[config.mk]
export PLATFORM = asap7
export DESIGN_NAME = eeg_loader
export DESIGN_NICKNAME = d
export VERILOG_FILES = /design/src/rtl/eeg_loader_pkg.sv /design/src/rtl/eeg_loader_fifo.sv /design/src/rtl/eeg_loader.sv
export SDC_FILE = /design/constraint.sdc
export NUM_CORES = 1
export LEC_CHECK = 0
export BUFFER_PORTS_ARGS = -buffer_cell BUFx2_ASAP7_75t_R
export CAP_MARGIN = 30
export CORE_MARGIN = 1
export CORE_UTILIZATION = 63
export CORNER = BC
export CTS_CLUSTER_SIZE = 8
export DETAILED_ROUTE_END_ITERATION = 6
export PLACE_DENSITY = 0.95
export REMOVE_ABC_BUFFERS = 1
export SLEW_MARGIN = 25
export SYNTH_ARGS = -nofsm -noshare
export SYNTH_HDL_FRONTEND = slang
export SYNTH_SLANG_ARGS = --single-unit
[constraint.sdc]
# times in ps, capacitances in fF
create_clock -name clk -period 520 [get_ports clk]
set_input_delay 104 -clock clk [delete_from_list [all_inputs] [get_ports clk]]
set_output_delay 104 -clock clk [all_outputs]
set_load 2 [all_outputs]
[src/rtl/eeg_loader_pkg.sv]
// Shared types and constants for the EEG sample loader.
// The sample conversion helper is used at FIFO push time.
package eeg_loader_pkg;

    localparam int unsigned ADC_BITWIDTH         = 16;
    localparam int unsigned Q_STO_INT_RES_DOUBLE = 20;
    localparam int unsigned INT_RES_DOUBLE_W     = 30;
    localparam int unsigned INT_RES_ADDR_W       = 16;
    localparam int unsigned SAMPLE_CNT_W         = 12;
    localparam int unsigned NUM_PATCHES          = 60;
    localparam int unsigned PATCH_LEN            = 64;
    localparam int unsigned EEG_INPUT_MEM        = 0;

    localparam int unsigned EEG_TO_FX_SHIFT = Q_STO_INT_RES_DOUBLE - (ADC_BITWIDTH - 1);
    localparam int unsigned ADC_MIDSCALE    = 2 ** (ADC_BITWIDTH - 1);

    typedef logic [ADC_BITWIDTH-1:0]     AdcData_t;
    typedef logic [INT_RES_ADDR_W-1:0]   IntResAddr_t;
    typedef logic [INT_RES_DOUBLE_W-1:0] IntResDouble_t;
    typedef logic [SAMPLE_CNT_W-1:0]     SampleCnt_t;

    typedef enum logic {
        SINGLE_WIDTH,
        DOUBLE_WIDTH
    } DataWidth_t;

    typedef enum logic [2:0] {
        INT_RES_SW_FX_1_X,
        INT_RES_SW_FX_2_X,
        INT_RES_SW_FX_5_X,
        INT_RES_SW_FX_6_X,
        INT_RES_DW_FX
    } FxFormatIntRes_t;

    typedef enum logic [1:0] {
        EEG_IDLE,
        EEG_LOAD,
        EEG_DRAIN
    } EegLoaderState_t;

    // Offset-binary ADC code to signed Q10.20; the range always fits, so no saturation.
    function automatic IntResDouble_t adc_to_fx(input AdcData_t d);
        logic signed [ADC_BITWIDTH:0]       s;
        logic signed [INT_RES_DOUBLE_W-1:0] ext;
        s   = $signed({1'b0, d}) - $signed((ADC_BITWIDTH + 1)'(ADC_MIDSCALE));
        ext = INT_RES_DOUBLE_W'(s);
        return IntResDouble_t'(ext <<< EEG_TO_FX_SHIFT);
    endfunction

endpackage

[src/rtl/eeg_loader_fifo.sv]
// Generic synchronous FIFO with a registered head/valid pair, so consumers
// can drive registered outputs straight from it. Accepts push when full if popping.
module sample_fifo #(
    parameter int unsigned WIDTH = 8,
    parameter int unsigned DEPTH = 4
) (
    input  logic             clk,
    input  logic             rst,
    input  logic             push,
    input  logic [WIDTH-1:0] din,
    input  logic             pop,
    output logic [WIDTH-1:0] head,
    output logic             head_valid,
    output logic             nonempty_next,
    output logic             full,
    output logic             empty
);

    localparam int unsigned AW = $clog2(DEPTH);

    logic [WIDTH-1:0] mem [DEPTH];
    logic [AW-1:0]    wr_ptr, rd_ptr, rd_ptr_n;
    logic [AW:0]      count, count_n;
    logic             do_push, do_pop;

    assign empty         = (count == '0);
    assign full          = (count == (AW + 1)'(DEPTH));
    assign do_pop        = pop && !empty;
    assign do_push       = push && (!full || do_pop);
    assign count_n       = count + (AW + 1)'(do_push) - (AW + 1)'(do_pop);
    assign rd_ptr_n      = rd_ptr + AW'(do_pop);
    assign nonempty_next = (count_n != '0);

    always_ff @(posedge clk) begin
        if (do_push) mem[wr_ptr] <= din;
    end

    always_ff @(posedge clk or posedge rst) begin
        if (rst) begin
            wr_ptr     <= '0;
            rd_ptr     <= '0;
            count      <= '0;
            head       <= '0;
            head_valid <= 1'b0;
        end else begin
            wr_ptr     <= wr_ptr + AW'(do_push);
            rd_ptr     <= rd_ptr_n;
            count      <= count_n;
            head_valid <= nonempty_next;
            // Pushed word becomes the head when nothing older remains after this pop.
            if (nonempty_next)
                head <= (do_push && count == (AW + 1)'(do_pop)) ? din : mem[rd_ptr_n];
        end
    end

endmodule

[src/rtl/eeg_loader.sv]
// Loads one inference window of ADC samples into intermediate-result memory,
// converting each to double-width fixed point and buffering through a small FIFO.
module eeg_loader
    import eeg_loader_pkg::*;
#(
    parameter int unsigned FIFO_DEPTH  = 4,
    parameter int unsigned NUM_SAMPLES = NUM_PATCHES * PATCH_LEN,
    parameter int unsigned BASE_ADDR   = EEG_INPUT_MEM
) (
    input  logic        clk,
    input  logic        rst,
    input  logic        start,
    input  logic        adc_valid,
    input  logic [15:0] adc_data,
    output logic        wr_en,
    output logic [15:0] wr_addr,
    output logic [29:0] wr_data,
    output logic        wr_width,
    output logic [2:0]  wr_format,
    input  logic        wr_ack,
    output logic        busy,
    output logic        done,
    output logic        overflow,
    output logic [11:0] sample_cnt
);

    EegLoaderState_t state;
    SampleCnt_t      push_cnt;
    SampleCnt_t      next_cnt;
    logic            fifo_full, fifo_empty, fifo_nonempty_next;
    logic            pop, push, in_window;

    assign wr_width  = DOUBLE_WIDTH;
    assign wr_format = INT_RES_DW_FX;

    assign pop       = wr_ack && !fifo_empty;
    assign in_window = (state == EEG_LOAD) && adc_valid &&
                       (push_cnt < SampleCnt_t'(NUM_SAMPLES));
    assign push      = in_window && (!fifo_full || pop);
    assign next_cnt  = sample_cnt + SampleCnt_t'(pop);

    sample_fifo #(
        .WIDTH(INT_RES_DOUBLE_W),
        .DEPTH(FIFO_DEPTH)
    ) u_fifo (
        .clk          (clk),
        .rst          (rst),
        .push         (push),
        .din          (adc_to_fx(adc_data)),
        .pop          (pop),
        .head         (wr_data),
        .head_valid   (wr_en),
        .nonempty_next(fifo_nonempty_next),
        .full         (fifo_full),
        .empty        (fifo_empty)
    );

    always_ff @(posedge clk or posedge rst) begin
        if (rst) begin
            state      <= EEG_IDLE;
            busy       <= 1'b0;
            done       <= 1'b0;
            overflow   <= 1'b0;
            sample_cnt <= '0;
            push_cnt   <= '0;
            wr_addr    <= IntResAddr_t'(BASE_ADDR);
        end else begin
            done       <= 1'b0;
            sample_cnt <= next_cnt;
            if (push)              push_cnt <= push_cnt + 1'b1;
            if (in_window && !push) overflow <= 1'b1;
            // Address tracks the word that will be presented next; held while empty.
            if (fifo_nonempty_next)
                wr_addr <= IntResAddr_t'(BASE_ADDR) + IntResAddr_t'(next_cnt);

            case (state)
                EEG_IDLE: begin
                    if (start) begin
                        state      <= EEG_LOAD;
                        busy       <= 1'b1;
                        sample_cnt <= '0;
                        push_cnt   <= '0;
                        overflow   <= 1'b0;
                    end
                end
                EEG_LOAD: begin
                    if (push && push_cnt == SampleCnt_t'(NUM_SAMPLES - 1))
                        state <= EEG_DRAIN;
                end
                EEG_DRAIN: begin
                    if (pop && sample_cnt == SampleCnt_t'(NUM_SAMPLES - 1)) begin
                        state <= EEG_IDLE;
                        busy  <= 1'b0;
                        done  <= 1'b1;
                    end
                end
                default: state <= EEG_IDLE;
            endcase
        end
    end

endmodule

==> impl_metrics.sql, run 1 <==
INSERT INTO impl_metrics (metric_group, metric, value, unit) VALUES
('outcome', 'run_status', 'complete, no violations', ''),
('placed_design', 'port_buffers', '73', ''),
('yosys', 'async_reset_ff_frac', '0.504', ''),
('sta', 'fin_setup_tns', '0', 'ps'),
('critical_path', 'maximum_fanout_count_along_the_critical_path', '29', ''),
('yosys', 'post_synth_main_area_contributors', 'DFFASRHQNx1_ASAP7_75t_R (28%), DFFHQNx1_ASAP7_75t_R (21%), OA21x2_ASAP7_75t_R (7.4%)', ''),
('floorplanning', 'die_area', '194', 'um2'),
('yosys', 'synthCells', '623', ''),
('critical_path', 'end_kind', 'flop', ''),
('cts', 'cts-hold-fix-buffers', '0', ''),
('power', 'ir_drop', '7.65', 'mV'),
('yosys', 'synth_top_area_cell', 'DFFASRHQNx1_ASAP7_75t_R', ''),
('worst_hold_path', 'hp-class', 'flop to flop', ''),
('sta', 'grt_setup_unrepaired', 'false', ''),
('floorplanning', 'design.core.area', '138', 'um2'),
('critical_path', 'total_buffers_and_inverters_traversed_by_the_critical_path', '1', ''),
('critical_path', 'crit_arrival', '392', 'ps'),
('cts', 'cts_max_level', '4', ''),
('global_routing', 'globalRouteOverflowTotal', '0', ''),
('routing', 'route.final.wire_length', '1700', 'um'),
('yosys', 'synth-main-ff-cell', 'DFFASRHQNx1_ASAP7_75t_R', ''),
('critical_path', 'worstPathRequired', '566', 'ps'),
('yosys', 'mappedNetlistArea', '89.5', 'um2'),
('global_routing', 'track_usage', '0.107', ''),
('yosys', 'postSynthAreaPerCell', '0.144', 'um2'),
('critical_path', 'timing.critical_path.slowest_stage_cell', 'INVx1_ASAP7_75t_R', ''),
('finish', 'number_of_inserted_diodes', '0', ''),
('sta', 'tightest_slew', '177', 'ps'),
('routing', 'route.detailed.wl_per_inst', '2.02', 'um'),
('sta', 'clock.fmax', '2.89', 'GHz'),
('sta', 'period_needed', '346', 'ps'),
('cts', 'worstSkewPairLatency', '62', 'ps'),
('sta', 'setup_viol', '0', ''),
('sta', 'count_of_endpoints_failing_hold_in_the_final_timing_report', '0', ''),
('power', 'power_per_cell_area', '19700', 'nW/um2'),
('flow_run', 'drv.max_cap_violation_count', '0', ''),
('finish', 'nNetsFinal', '766', ''),
('floorplanning', 'initial_core_util', '0.649', ''),
('cts', 'clkSinkCount', '129', ''),
('floorplanning', 'placement_rows', '43', ''),
('routing', 'dr.pass1.iters', '4', ''),
('yosys', 'ys_seq_area_frac', '0.484', ''),
('cts', 'cts_root_buf', 'BUFx4_ASAP7_75t_R', ''),
('cts', 'cts_setup_buffers', '0', ''),
('routing', 'routed-via-count', '6085', ''),
('floorplanning', 'floorplan.die.height', '13.9', 'um'),
('routing', 'route.detailed.vias_per_inst', '7.21', ''),
('critical_path', 'cp_slowest_stage_delay', '88', 'ps'),
('yosys', 'synth-seq-cells', '129', ''),
('critical_path', 'setup.worst_path.start_class', 'flop', ''),
('global_routing', 'maximum_number_of_pins_on_one_net_before_global_route_repair', '66', ''),
('sta', 'finClkSkew', '4.23', 'ps'),
('yosys', 'synthMostInstantiatedCell', 'INVx1_ASAP7_75t_R', ''),
('routing', 'drt_first_iter_violations', '159', ''),
('finish', 'area.growth.synth_to_final', '15.2', '%'),
('cts', 'post_cts_resize_count', '0', ''),
('yosys', 'synth.top_cell.area_share', '0.275', ''),
('yosys', 'yosys.cell_types.count', '36', ''),
('global_routing', 'first_global_vias', '5593', ''),
('critical_path', 'worstPathCellList', 'OR4x1 > AND4x1 > NAND2x2 > OAI21x1 > INVx1 > OA22x2 > OA21x2', ''),
('yosys', 'yosys_warnings', '1', ''),
('finish', 'finalCoreUtilization', '0.747', ''),
('placed_design', 'gpl.final_weighted_congestion', '0.550', ''),
('cts', 'cts-root-to-sink-buffers', '2', ''),
('critical_path', 'criticalPathCategory', 'flop to flop', ''),
('sta', 'min_period_over_period', '0.665', ''),
('cts', 'tritoncts_clock_tree', 'built', ''),
('routing', 'route.detailed.drc', '0', ''),
('global_routing', 'grt_first_pass_wirelength', '2680', 'um'),
('sta', 'max-slew-margin-rel', '0.446', ''),
('placed_design', 'hpwlAfterDp', '1130', 'um'),
('finish', 'layout-drive-gt1-share', '0.350', ''),
('routing', 'postRouteAntennaNets', '0', ''),
('floorplanning', 'io_pins', '87', ''),
('floorplanning', 'die_w', '13.9', 'um'),
('power', 'total_leakage_power', '55.3', 'nW'),
('critical_path', 'cpLargestDelayFamily', 'buffers and inverters', ''),
('yosys', 'synthTopCellsByCount', 'INVx1_ASAP7_75t_R (78), DFFASRHQNx1_ASAP7_75t_R (65), OA21x2_ASAP7_75t_R (65), DFFHQNx1_ASAP7_75t_R (64), NAND2x1_ASAP7_75t_R (56)', ''),
('cts', 'clk_transition_reported_paths', '12', 'ps'),
('sta', 'maxSlewViolCount', '0', ''),
('cts', 'tritoncts.num_buffers', '17', '');
## kinds of logic after synthesis
| logic type | share of synthesized area |
|---|---|
| flip-flops | 0.484 |
| AO/OA/AOI/OAI | 0.232 |
| buffers and inverters | 0.0871 |
| XOR/XNOR | 0.0324 |
| other | 0.000977 |
| AND/OR/NAND/NOR | 0.164 |
## cell usage in the layout, fill, tap and decap left out, types with 11 or more instances in the layout
cell type and instances:
OR3x1_ASAP7_75t_R 14, AO21x1_ASAP7_75t_R 33, TIEHIx1_ASAP7_75t_R 67, TIELOx1_ASAP7_75t_R 11
AO221x1_ASAP7_75t_R 13, DFFASRHQNx1_ASAP7_75t_R 65, OA21x2_ASAP7_75t_R 65, NOR2x1_ASAP7_75t_R 17
DFFHQNx1_ASAP7_75t_R 64, INVx1_ASAP7_75t_R 78, OAI22x1_ASAP7_75t_R 29, OAI21x1_ASAP7_75t_R 13
AND2x2_ASAP7_75t_R 35, XNOR2x2_ASAP7_75t_R 15, NAND2x1_ASAP7_75t_R 56, OA22x2_ASAP7_75t_R 14
BUFx2_ASAP7_75t_R 74, BUFx10_ASAP7_75t_R 19
## per-stage QoR
| step | total power [W] | hold slack (ps) | cells | setup slack, ps | area [um2] |
|---|---|---|---|---|---|
| finish | 0.00203 | 39.1 | 844 | 174 | 103 |
| global route | 0.00208 | 40.0 | 844 | 163 | 103 |
| CTS | 0.00201 | 39.1 | 838 | 180 | 102 |
| detailed placement | 0.00162 | 38.9 | 806 | 144 | 96.8 |
| global placement | 0.00160 | 38.8 | 804 | 150 | 96.5 |
| floorplan | 0.00146 | 37.3 | 643 | 182 | 88.4 |
## power breakdown
group,internal (W),leakage [nW],total [W],switching [W]
logic,0.000465,34.2,0.000879,0.000414
registers,0.000609,16.5,0.000752,0.000143
clock network,0.000240,4.58,0.000396,0.000156
total,0.00131,55.3,0.00203,0.000713
## per-layer routing
metal	global-route usage	wire (um)	up-vias
M3	0.222	872	488
M2	0.235	561	3300
M6	0	0	0
M4	0.0312	217	65
M7	0	0	-
M5	0.0347	51	0
M1	-	-	2232
## registers in the layout (all words and copies together), names as in the netlist, 2 cells and up
register and flops:
sample_cnt 12, u_fifo.mem 64, u_fifo.rd_ptr 2, push_cnt 12
u_fifo.wr_ptr 2, u_fifo.count 3, wr_addr 12, u_fifo.head 16
state 2
## worst register-to-register path, stage delays in order, from the launching register on
cell	delay (ps)
DFFASRHQNx1_ASAP7_75t_R	55
OR4x1_ASAP7_75t_R	31
AND4x1_ASAP7_75t_R	32
NAND2x2_ASAP7_75t_R	25
OAI21x1_ASAP7_75t_R	34
INVx1_ASAP7_75t_R	90
OA22x2_ASAP7_75t_R	47
OA21x2_ASAP7_75t_R	16
## worst paths after layout
path,depth (start not counted),endpoint,slack [ps],from
setup / recovery,7,u_fifo.head[18]$_DFFE_PP0P_,174,push_cnt[8]$_DFF_PP0_
hold / removal,1,u_fifo.head[6]$_DFFE_PP0P_,39,u_fifo.head[6]$_DFFE_PP0P_
setup reg to reg,7,u_fifo.head[18]$_DFFE_PP0P_,174,push_cnt[8]$_DFF_PP0_
hold reg to reg,1,u_fifo.head[6]$_DFFE_PP0P_,39,u_fifo.head[6]$_DFFE_PP0P_
max in group asynchronous,4,wr_addr[11]$_DFFE_PP0P_,380,rst
min in group asynchronous,2,wr_addr[6]$_DFFE_PP0P_,62,rst
## final cells by class
class,instances,area [um2]
Timing Repair Buffer,83,7.07
Fill cell,546,34.8
Clock buffer,22,4.32
Tie cell,78,3.41
Tap cell,86,2.51
Multi-Input combinational cell,358,38.3
Inverter,78,3.43
Clock inverter,10,0.729
Sequential cell,129,43.3
Note: power is estimated with default switching activity, not from simulation.
==> run 2, diff against run 1 <==
ABC_AREA = 1   (was not set)
CORE_UTILIZATION = 54   (was 63)
PLACE_DENSITY = 0.9   (was 0.95)
clock period = 290 ps   (was 520 ps; I/O delays follow)
==> impl_metrics.sql, run 2 <==
INSERT INTO impl_metrics (metric_group, metric, value, unit) VALUES
('routing', 'dr.pass1.iters', '4', ''),
('finish', 'layout.cells.most_common_list', 'INVx1_ASAP7_75t_R (153), NAND2x1_ASAP7_75t_R (150), NOR2x1_ASAP7_75t_R (112)', ''),
('floorplanning', 'initial_core_util', '0.552', ''),
('cts', 'tritoncts.num_buffers', '17', ''),
('placed_design', 'gpl.final_weighted_congestion', '0.573', ''),
('finish', 'fillerInstances', '900', ''),
('sta', 'period_needed', '276', 'ps'),
('finish', 'largest_reg_flops', '64', ''),
('critical_path', 'end_kind', 'flop', ''),
('yosys', 'synth-main-ff-cell', 'DFFASRHQNx1_ASAP7_75t_R', ''),
('global_routing', 'track_usage', '0.0921', ''),
('floorplanning', 'io_pins', '87', ''),
('yosys', 'postSynthAreaPerCell', '0.124', 'um2'),
('global_routing', 'globalRouteOverflowTotal', '0', ''),
('worst_hold_path', 'hp-class', 'primary input to flop', ''),
('cts', 'clk_transition_reported_paths', '11', 'ps'),
('cts', 'cts_max_level', '4', ''),
('yosys', 'synth_comb_area_leader', 'simple AND/OR/NAND/NOR gates', ''),
('finish', 'largest-register', 'u_fifo.mem', ''),
('sta', 'setup_viol', '0', ''),
('power', 'ir_drop', '13.1', 'mV'),
('outcome', 'run_status', 'complete, no violations', ''),
('floorplanning', 'placement_rows', '51', ''),
('power', 'power_after_layout', '0.00448', 'W'),
('yosys', 'post_synth_and_or_nand_nor_area_fraction', '0.303', ''),
('yosys', 'synth-seq-cells', '129', ''),
('routing', 'route.final.wire_length', '1890', 'um'),
('floorplanning', 'die_w', '16.0', 'um'),
('finish', 'reg_top3', 'u_fifo.mem: 64 flops, u_fifo.head: 16 flops', ''),
('sta', 'hold_ws', '6.80', 'ps'),
('finish', 'area.growth.synth_to_final', '14.0', '%'),
('routing', 'route.detailed.drc', '0', ''),
('finish', 'number_of_inserted_diodes', '0', ''),
('global_routing', 'maximum_number_of_pins_on_one_net_before_global_route_repair', '34', ''),
('finish', 'final_common_cell', 'INVx1_ASAP7_75t_R', ''),
('routing', 'postRouteAntennaNets', '0', ''),
('finish', 'finalCoreUtilization', '0.629', ''),
('critical_path', 'criticalPathCategory', 'flop to flop', ''),
('yosys', 'synth_top_area_cell', 'DFFASRHQNx1_ASAP7_75t_R', ''),
('sta', 'grt_setup_unrepaired', 'false', ''),
('cts', 'cts-hold-fix-buffers', '0', ''),
('critical_path', 'worstPathRequired', '336', 'ps'),
('yosys', 'ys_seq_area_frac', '0.409', ''),
('sta', 'clock.fmax', '3.63', 'GHz'),
('critical_path', 'maximum_fanout_count_along_the_critical_path', '14', ''),
('cts', 'worstSkewPairLatency', '62', 'ps'),
('routing', 'route.detailed.wl_per_inst', '1.72', 'um'),
('cts', 'post_cts_resize_count', '0', ''),
('sta', 'min_period_over_period', '0.950', ''),
('yosys', 'synthMostInstantiatedCell', 'INVx1_ASAP7_75t_R', ''),
('cts', 'tritoncts_clock_tree', 'built', ''),
('yosys', 'synthCells', '854', ''),
('sta', 'max-slew-margin-rel', '0.644', ''),
('sta', 'tightest_slew', '114', 'ps'),
('routing', 'm4WireLength', '225', 'um'),
('power', 'power_per_cell_area', '37100', 'nW/um2'),
('critical_path', 'setup.worst_path.start_class', 'flop', ''),
('floorplanning', 'die_area', '256', 'um2'),
('global_routing', 'grt_first_pass_wirelength', '3090', 'um'),
('yosys', 'mappedNetlistArea', '106', 'um2'),
('yosys', 'synth_adder_area_share', '0', ''),
('cts', 'clkSinkCount', '129', ''),
('yosys', 'yosys_warnings', '1', ''),
('flow_run', 'drv.max_cap_violation_count', '0', ''),
('floorplanning', 'design.core.area', '192', 'um2'),
('cts', 'cts_root_buf', 'BUFx4_ASAP7_75t_R', ''),
('routing', 'drt_first_iter_violations', '165', ''),
('power', 'total_leakage_power', '66.2', 'nW'),
('sta', 'maxSlewViolCount', '0', ''),
('yosys', 'synthTopCellsByCount', 'INVx1_ASAP7_75t_R (154), NAND2x1_ASAP7_75t_R (150), NOR2x1_ASAP7_75t_R (112), AO21x1_ASAP7_75t_R (69), DFFASRHQNx1_ASAP7_75t_R (65)', ''),
('routing', 'detail_route.wirelength.m2', '668', 'um'),
('placed_design', 'hpwlAfterDp', '1340', 'um'),
('yosys', 'post_synth_xor_area_fraction', '0.0273', ''),
('cts', 'cts-root-to-sink-buffers', '2', ''),
('sta', 'finClkSkew', '4.74', 'ps'),
('yosys', 'post_synth_main_area_contributors', 'DFFASRHQNx1_ASAP7_75t_R (23%), DFFHQNx1_ASAP7_75t_R (18%), NAND2x1_ASAP7_75t_R (12%)', ''),
('yosys', 'yosys.cell_types.count', '33', ''),
('global_routing', 'first_global_vias', '6587', ''),
('routing', 'routed-wl-m3', '960', 'um'),
('finish', 'nNetsFinal', '1006', ''),
('floorplanning', 'floorplan.die.height', '16.0', 'um'),
('yosys', 'synth.top_cell.area_share', '0.233', ''),
('placed_design', 'port_buffers', '73', ''),
('yosys', 'synth_compound_gate_area_share', '0.150', ''),
('finish', 'layout-drive-gt1-share', '0.172', ''),
('cts', 'cts_setup_buffers', '0', ''),
('critical_path', 'crit_arrival', '322', 'ps'),
('yosys', 'async_reset_ff_frac', '0.504', ''),
('sta', 'count_of_endpoints_failing_hold_in_the_final_timing_report', '0', ''),
('routing', 'route.detailed.vias_per_inst', '6.28', ''),
('routing', 'routed-via-count', '6900', '');
==> run 2: worst paths after layout <==
check,start,end,slack [ps],depth (start not counted)
max,u_fifo.count[1]$_DFF_PP0_,wr_addr[3]$_DFFE_PP0P_,14,8
min,start,push_cnt[10]$_DFF_PP0_,7,2
min in group asynchronous,rst,push_cnt[9]$_DFF_PP0_,21,2
max reg2reg,u_fifo.count[1]$_DFF_PP0_,wr_addr[3]$_DFFE_PP0P_,14,8
max in group asynchronous,rst,u_fifo.head[7]$_DFFE_PP0P_,199,3
min reg2reg,busy$_DFFE_PP0P_,busy$_DFFE_PP0P_,39,1
==> run 2: kinds of logic after synthesis <==
family,after synthesis
and+or+nand+nor,339
buffers and inverters,214
other,2
AOI/OAI and AO/OA,152
xor gates and xnor gates,18
DFF,129
==> run 2: per-stage QoR <==
stage	cell area, um2	instances	TNS (ps)	worst slack (ps)
4_1_cts	121	1099	0	18.5
2_1_floorplan	104	871	-4183	-144
5_1_grt	121	1099	0	7.50
3_5_place_dp	115	1068	0	16.0
3_3_place_gp	115	1068	0	21.5
6_report	121	1099	0	14.5
==> run 2: routing by layer <==
metal,global-route usage,vias up,share of wire
M3,0.191,397,0.51
M5,0.0201,0,0.020
M1,-,2766,-
M7,0,-,0
M4,0.0321,44,0.12
M2,0.204,3693,0.35
M6,0,0,0
==> run 2: critical path: stages (launching register included) <==
cell,delay [ps]
DFFASRHQNx1_ASAP7_75t_R,64
AOI211x1_ASAP7_75t_R,43
NOR2x2_ASAP7_75t_R,30
NOR2x1_ASAP7_75t_R,21
AOI21x1_ASAP7_75t_R,12
XOR2x2_ASAP7_75t_R,37
BUFx6f_ASAP7_75t_R,23
AOI21x1_ASAP7_75t_R,12
NOR2x1_ASAP7_75t_R,10
==> run 2: cell type report <==
| class | count | area (um2) | share of cell area |
|---|---|---|---|
| clock inverters | 6 | 0.467 | 0.00386 |
| multi-input cells | 509 | 50.9 | 0.422 |
| well taps | 102 | 2.97 | 0.0246 |
| clock buffers | 25 | 5.09 | 0.0421 |
| inverters | 155 | 6.81 | 0.0564 |
| repair buffers | 95 | 7.77 | 0.0644 |
| flip-flops and latches | 129 | 43.3 | 0.359 |
| tie cells | 78 | 3.41 | 0.0283 |
==> run 2: where the power goes <==
| group | switching, W | internal, W |
|---|---|---|
| sequential | 0.000192 | 0.00119 |
| combinational | 0.00142 | 0.000902 |
| clock | 0.000281 | 0.000499 |
==> run 3, diff against run 2 <==
RECOVER_POWER = 100   (was not set)
SKIP_CTS_REPAIR_TIMING = 1   (was not set)
==> impl_metrics.sql, run 3 (same netlist as run 2, synthesis figures left out) <==
INSERT INTO impl_metrics (metric_group, metric, value, unit) VALUES
('cts', 'cts-root-to-sink-buffers', '2', ''),
('outcome', 'run_status', 'complete, no violations', ''),
('critical_path', 'setup.worst_path.start_class', 'flop', ''),
('routing', 'route.detailed.drc', '0', ''),
('critical_path', 'crit_arrival', '323', 'ps'),
('floorplanning', 'io_pins', '87', ''),
('placed_design', 'gpl.final_weighted_congestion', '0.573', ''),
('power', 'ir_drop', '12.3', 'mV'),
('critical_path', 'maximum_fanout_count_along_the_critical_path', '14', ''),
('floorplanning', 'die_w', '16.0', 'um'),
('worst_hold_path', 'hp-class', 'primary input to flop', ''),
('finish', 'nNetsFinal', '1006', ''),
('placed_design', 'port_buffers', '73', ''),
('sta', 'hold_ws', '6.44', 'ps'),
('critical_path', 'total_buffers_and_inverters_traversed_by_the_critical_path', '1', ''),
('sta', 'finClkSkew', '5.59', 'ps'),
('sta', 'tightest_slew', '216', 'ps'),
('global_routing', 'maximum_number_of_pins_on_one_net_before_global_route_repair', '34', ''),
('finish', 'layout.cells.most_common_list', 'INVx1_ASAP7_75t_R (154), NAND2x1_ASAP7_75t_R (150), NOR2x1_ASAP7_75t_R (112)', ''),
('power', 'total_leakage_power', '65.5', 'nW'),
('critical_path', 'worstPathRequired', '336', 'ps'),
('critical_path', 'worst-path-stages', '8', ''),
('critical_path', 'timing.critical_path.slowest_stage_cell', 'DFFASRHQNx1_ASAP7_75t_R', ''),
('global_routing', 'track_usage', '0.0921', ''),
('finish', 'finalInstanceArea', '120', 'um2'),
('routing', 'route.detailed.wl_per_inst', '1.73', 'um'),
('power', 'power_per_cell_area', '37200', 'nW/um2'),
('floorplanning', 'placement_rows', '51', ''),
('routing', 'route.final.wire_length', '1900', 'um'),
('floorplanning', 'die_area', '256', 'um2'),
('cts', 'tritoncts_clock_tree', 'built', ''),
('flow_run', 'drv.max_cap_violation_count', '0', ''),
('finish', 'layout-drive-gt1-share', '0.170', ''),
('sta', 'maxSlewViolCount', '0', ''),
('critical_path', 'ff2ff_path_depth', '8', ''),
('routing', 'route.detailed.vias_per_inst', '6.33', ''),
('cts', 'cts_max_level', '4', ''),
('critical_path', 'cp_slowest_stage_delay', '64', 'ps'),
('sta', 'max-slew-margin-rel', '0.325', ''),
('sta', 'min_period_over_period', '0.955', ''),
('routing', 'postRouteAntennaNets', '0', ''),
('global_routing', 'first_global_vias', '6587', ''),
('finish', 'number_of_inserted_diodes', '0', ''),
('sta', 'period_needed', '277', 'ps'),
('finish', 'post_layout_nonfiller_instances', '1099', ''),
('routing', 'dr.pass1.iters', '4', ''),
('critical_path', 'worst-r2r-setup-slack', '13', 'ps'),
('critical_path', 'cpLargestDelayFamily', 'compound AO/OA/AOI/OAI gates', ''),
('critical_path', 'crit-reg2reg-capture', 'wr_addr[3]$_DFFE_PP0P_', ''),
('routing', 'routed-via-count', '6954', ''),
('finish', 'fillerInstances', '906', ''),
('floorplanning', 'floorplan.die.height', '16.0', 'um'),
('finish', 'largest-register', 'u_fifo.mem', ''),
('sta', 'grt_setup_unrepaired', 'false', ''),
('cts', 'clk_transition_reported_paths', '11', 'ps'),
('finish', 'reg_top3', 'u_fifo.mem: 64 flops, u_fifo.head: 16 flops', ''),
('floorplanning', 'design.core.area', '192', 'um2'),
('critical_path', 'timing.critical_path.from', 'u_fifo.count[1]$_DFF_PP0_', ''),
('placed_design', 'hpwlAfterDp', '1340', 'um'),
('finish', 'area.growth.synth_to_final', '13.5', '%'),
('routing', 'detail_route.wirelength.m2', '659', 'um'),
('critical_path', 'criticalPathCategory', 'flop to flop', ''),
('placed_design', 'dpl.cell_count', '1068', ''),
('power', 'power_after_layout', '0.00447', 'W'),
('floorplanning', 'initial_core_util', '0.552', ''),
('global_routing', 'globalRouteOverflowTotal', '0', ''),
('cts', 'cts_root_buf', 'BUFx4_ASAP7_75t_R', ''),
('routing', 'drt_first_iter_violations', '145', ''),
('cts', 'worstSkewPairLatency', '63', 'ps'),
('routing', 'm4WireLength', '237', 'um'),
('critical_path', 'cp-endpoint', 'wr_addr[3]$_DFFE_PP0P_', ''),
('critical_path', 'worstReg2RegStart', 'u_fifo.count[1]$_DFF_PP0_', ''),
('cts', 'clkSinkCount', '129', ''),
('cts', 'tritoncts.num_buffers', '17', ''),
('finish', 'final_common_cell', 'INVx1_ASAP7_75t_R', ''),
('finish', 'largest_reg_flops', '64', ''),
('sta', 'count_of_endpoints_failing_hold_in_the_final_timing_report', '0', ''),
('placed_design', 'post_dp_area', '115', 'um2'),
('sta', 'setup_viol', '0', ''),
('critical_path', 'end_kind', 'flop', ''),
('global_routing', 'grt_first_pass_wirelength', '3090', 'um'),
('routing', 'routed-wl-m3', '960', 'um'),
('critical_path', 'worstPathCellList', 'AOI211x1 > NOR2x2 > NOR2x1 > AOI21x1 > XOR2x2 > BUFx6f > AOI21x1 > NOR2x1', ''),
('sta', 'clock.fmax', '3.61', 'GHz');
run 3: layout make-up:
type,instances,area (um2),share of cell area
clock buffers,25,5.09,0.0423
clock inverters,6,0.467,0.00388
inverters,155,6.79,0.0565
multi-input cells,509,50.8,0.422
flip-flops and latches,129,43.3,0.360
well taps,102,2.97,0.0247
tie cells,78,3.41,0.0284
repair buffers,95,7.41,0.0616
run 3: worst min path at each step:
stage	startpoint	endpoint	slack, ps	cells past startpoint
final	start	push_cnt[10]$_DFF_PP0_	6	2
after global routing	start	push_cnt[10]$_DFF_PP0_	4	2
after CTS	start	push_cnt[10]$_DFF_PP0_	5	2
after detailed placement	busy$_DFFE_PP0P_	busy$_DFFE_PP0P_	39	1
after global placement	busy$_DFFE_PP0P_	busy$_DFFE_PP0P_	38	1
after floorplan	busy$_DFFE_PP0P_	busy$_DFFE_PP0P_	37	1
run 3: per-layer routing:
| layer | GRT usage | part of all wire | up-vias |
|---|---|---|---|
| M1 | - | - | 2766 |
| M2 | 0.204 | 0.35 | 3707 |
| M3 | 0.191 | 0.51 | 437 |
| M4 | 0.0321 | 0.13 | 44 |
| M5 | 0.0201 | 0.021 | 0 |
| M6 | 0 | 0 | 0 |
| M7 | 0 | 0 | - |
run 3: metrics by stage:
step                      setup WS (ps)  TNS (ps)   util
after floorplan                    -144     -4183      -
after global placement             21.5         0  0.600
after detailed placement           16.0         0  0.600
after CTS                          18.5         0  0.629
after global routing               6.92         0  0.627
final                              13.1         0  0.627
run 3: report_power, final:
group	internal, W	leakage, nW	switching [W]	total [W]
Sequential	0.00119	17.6	0.000192	0.00138
Clock	0.000499	5.16	0.000282	0.000781
Combinational	0.000892	42.7	0.00142	0.00231
Total	0.00258	65.5	0.00189	0.00447
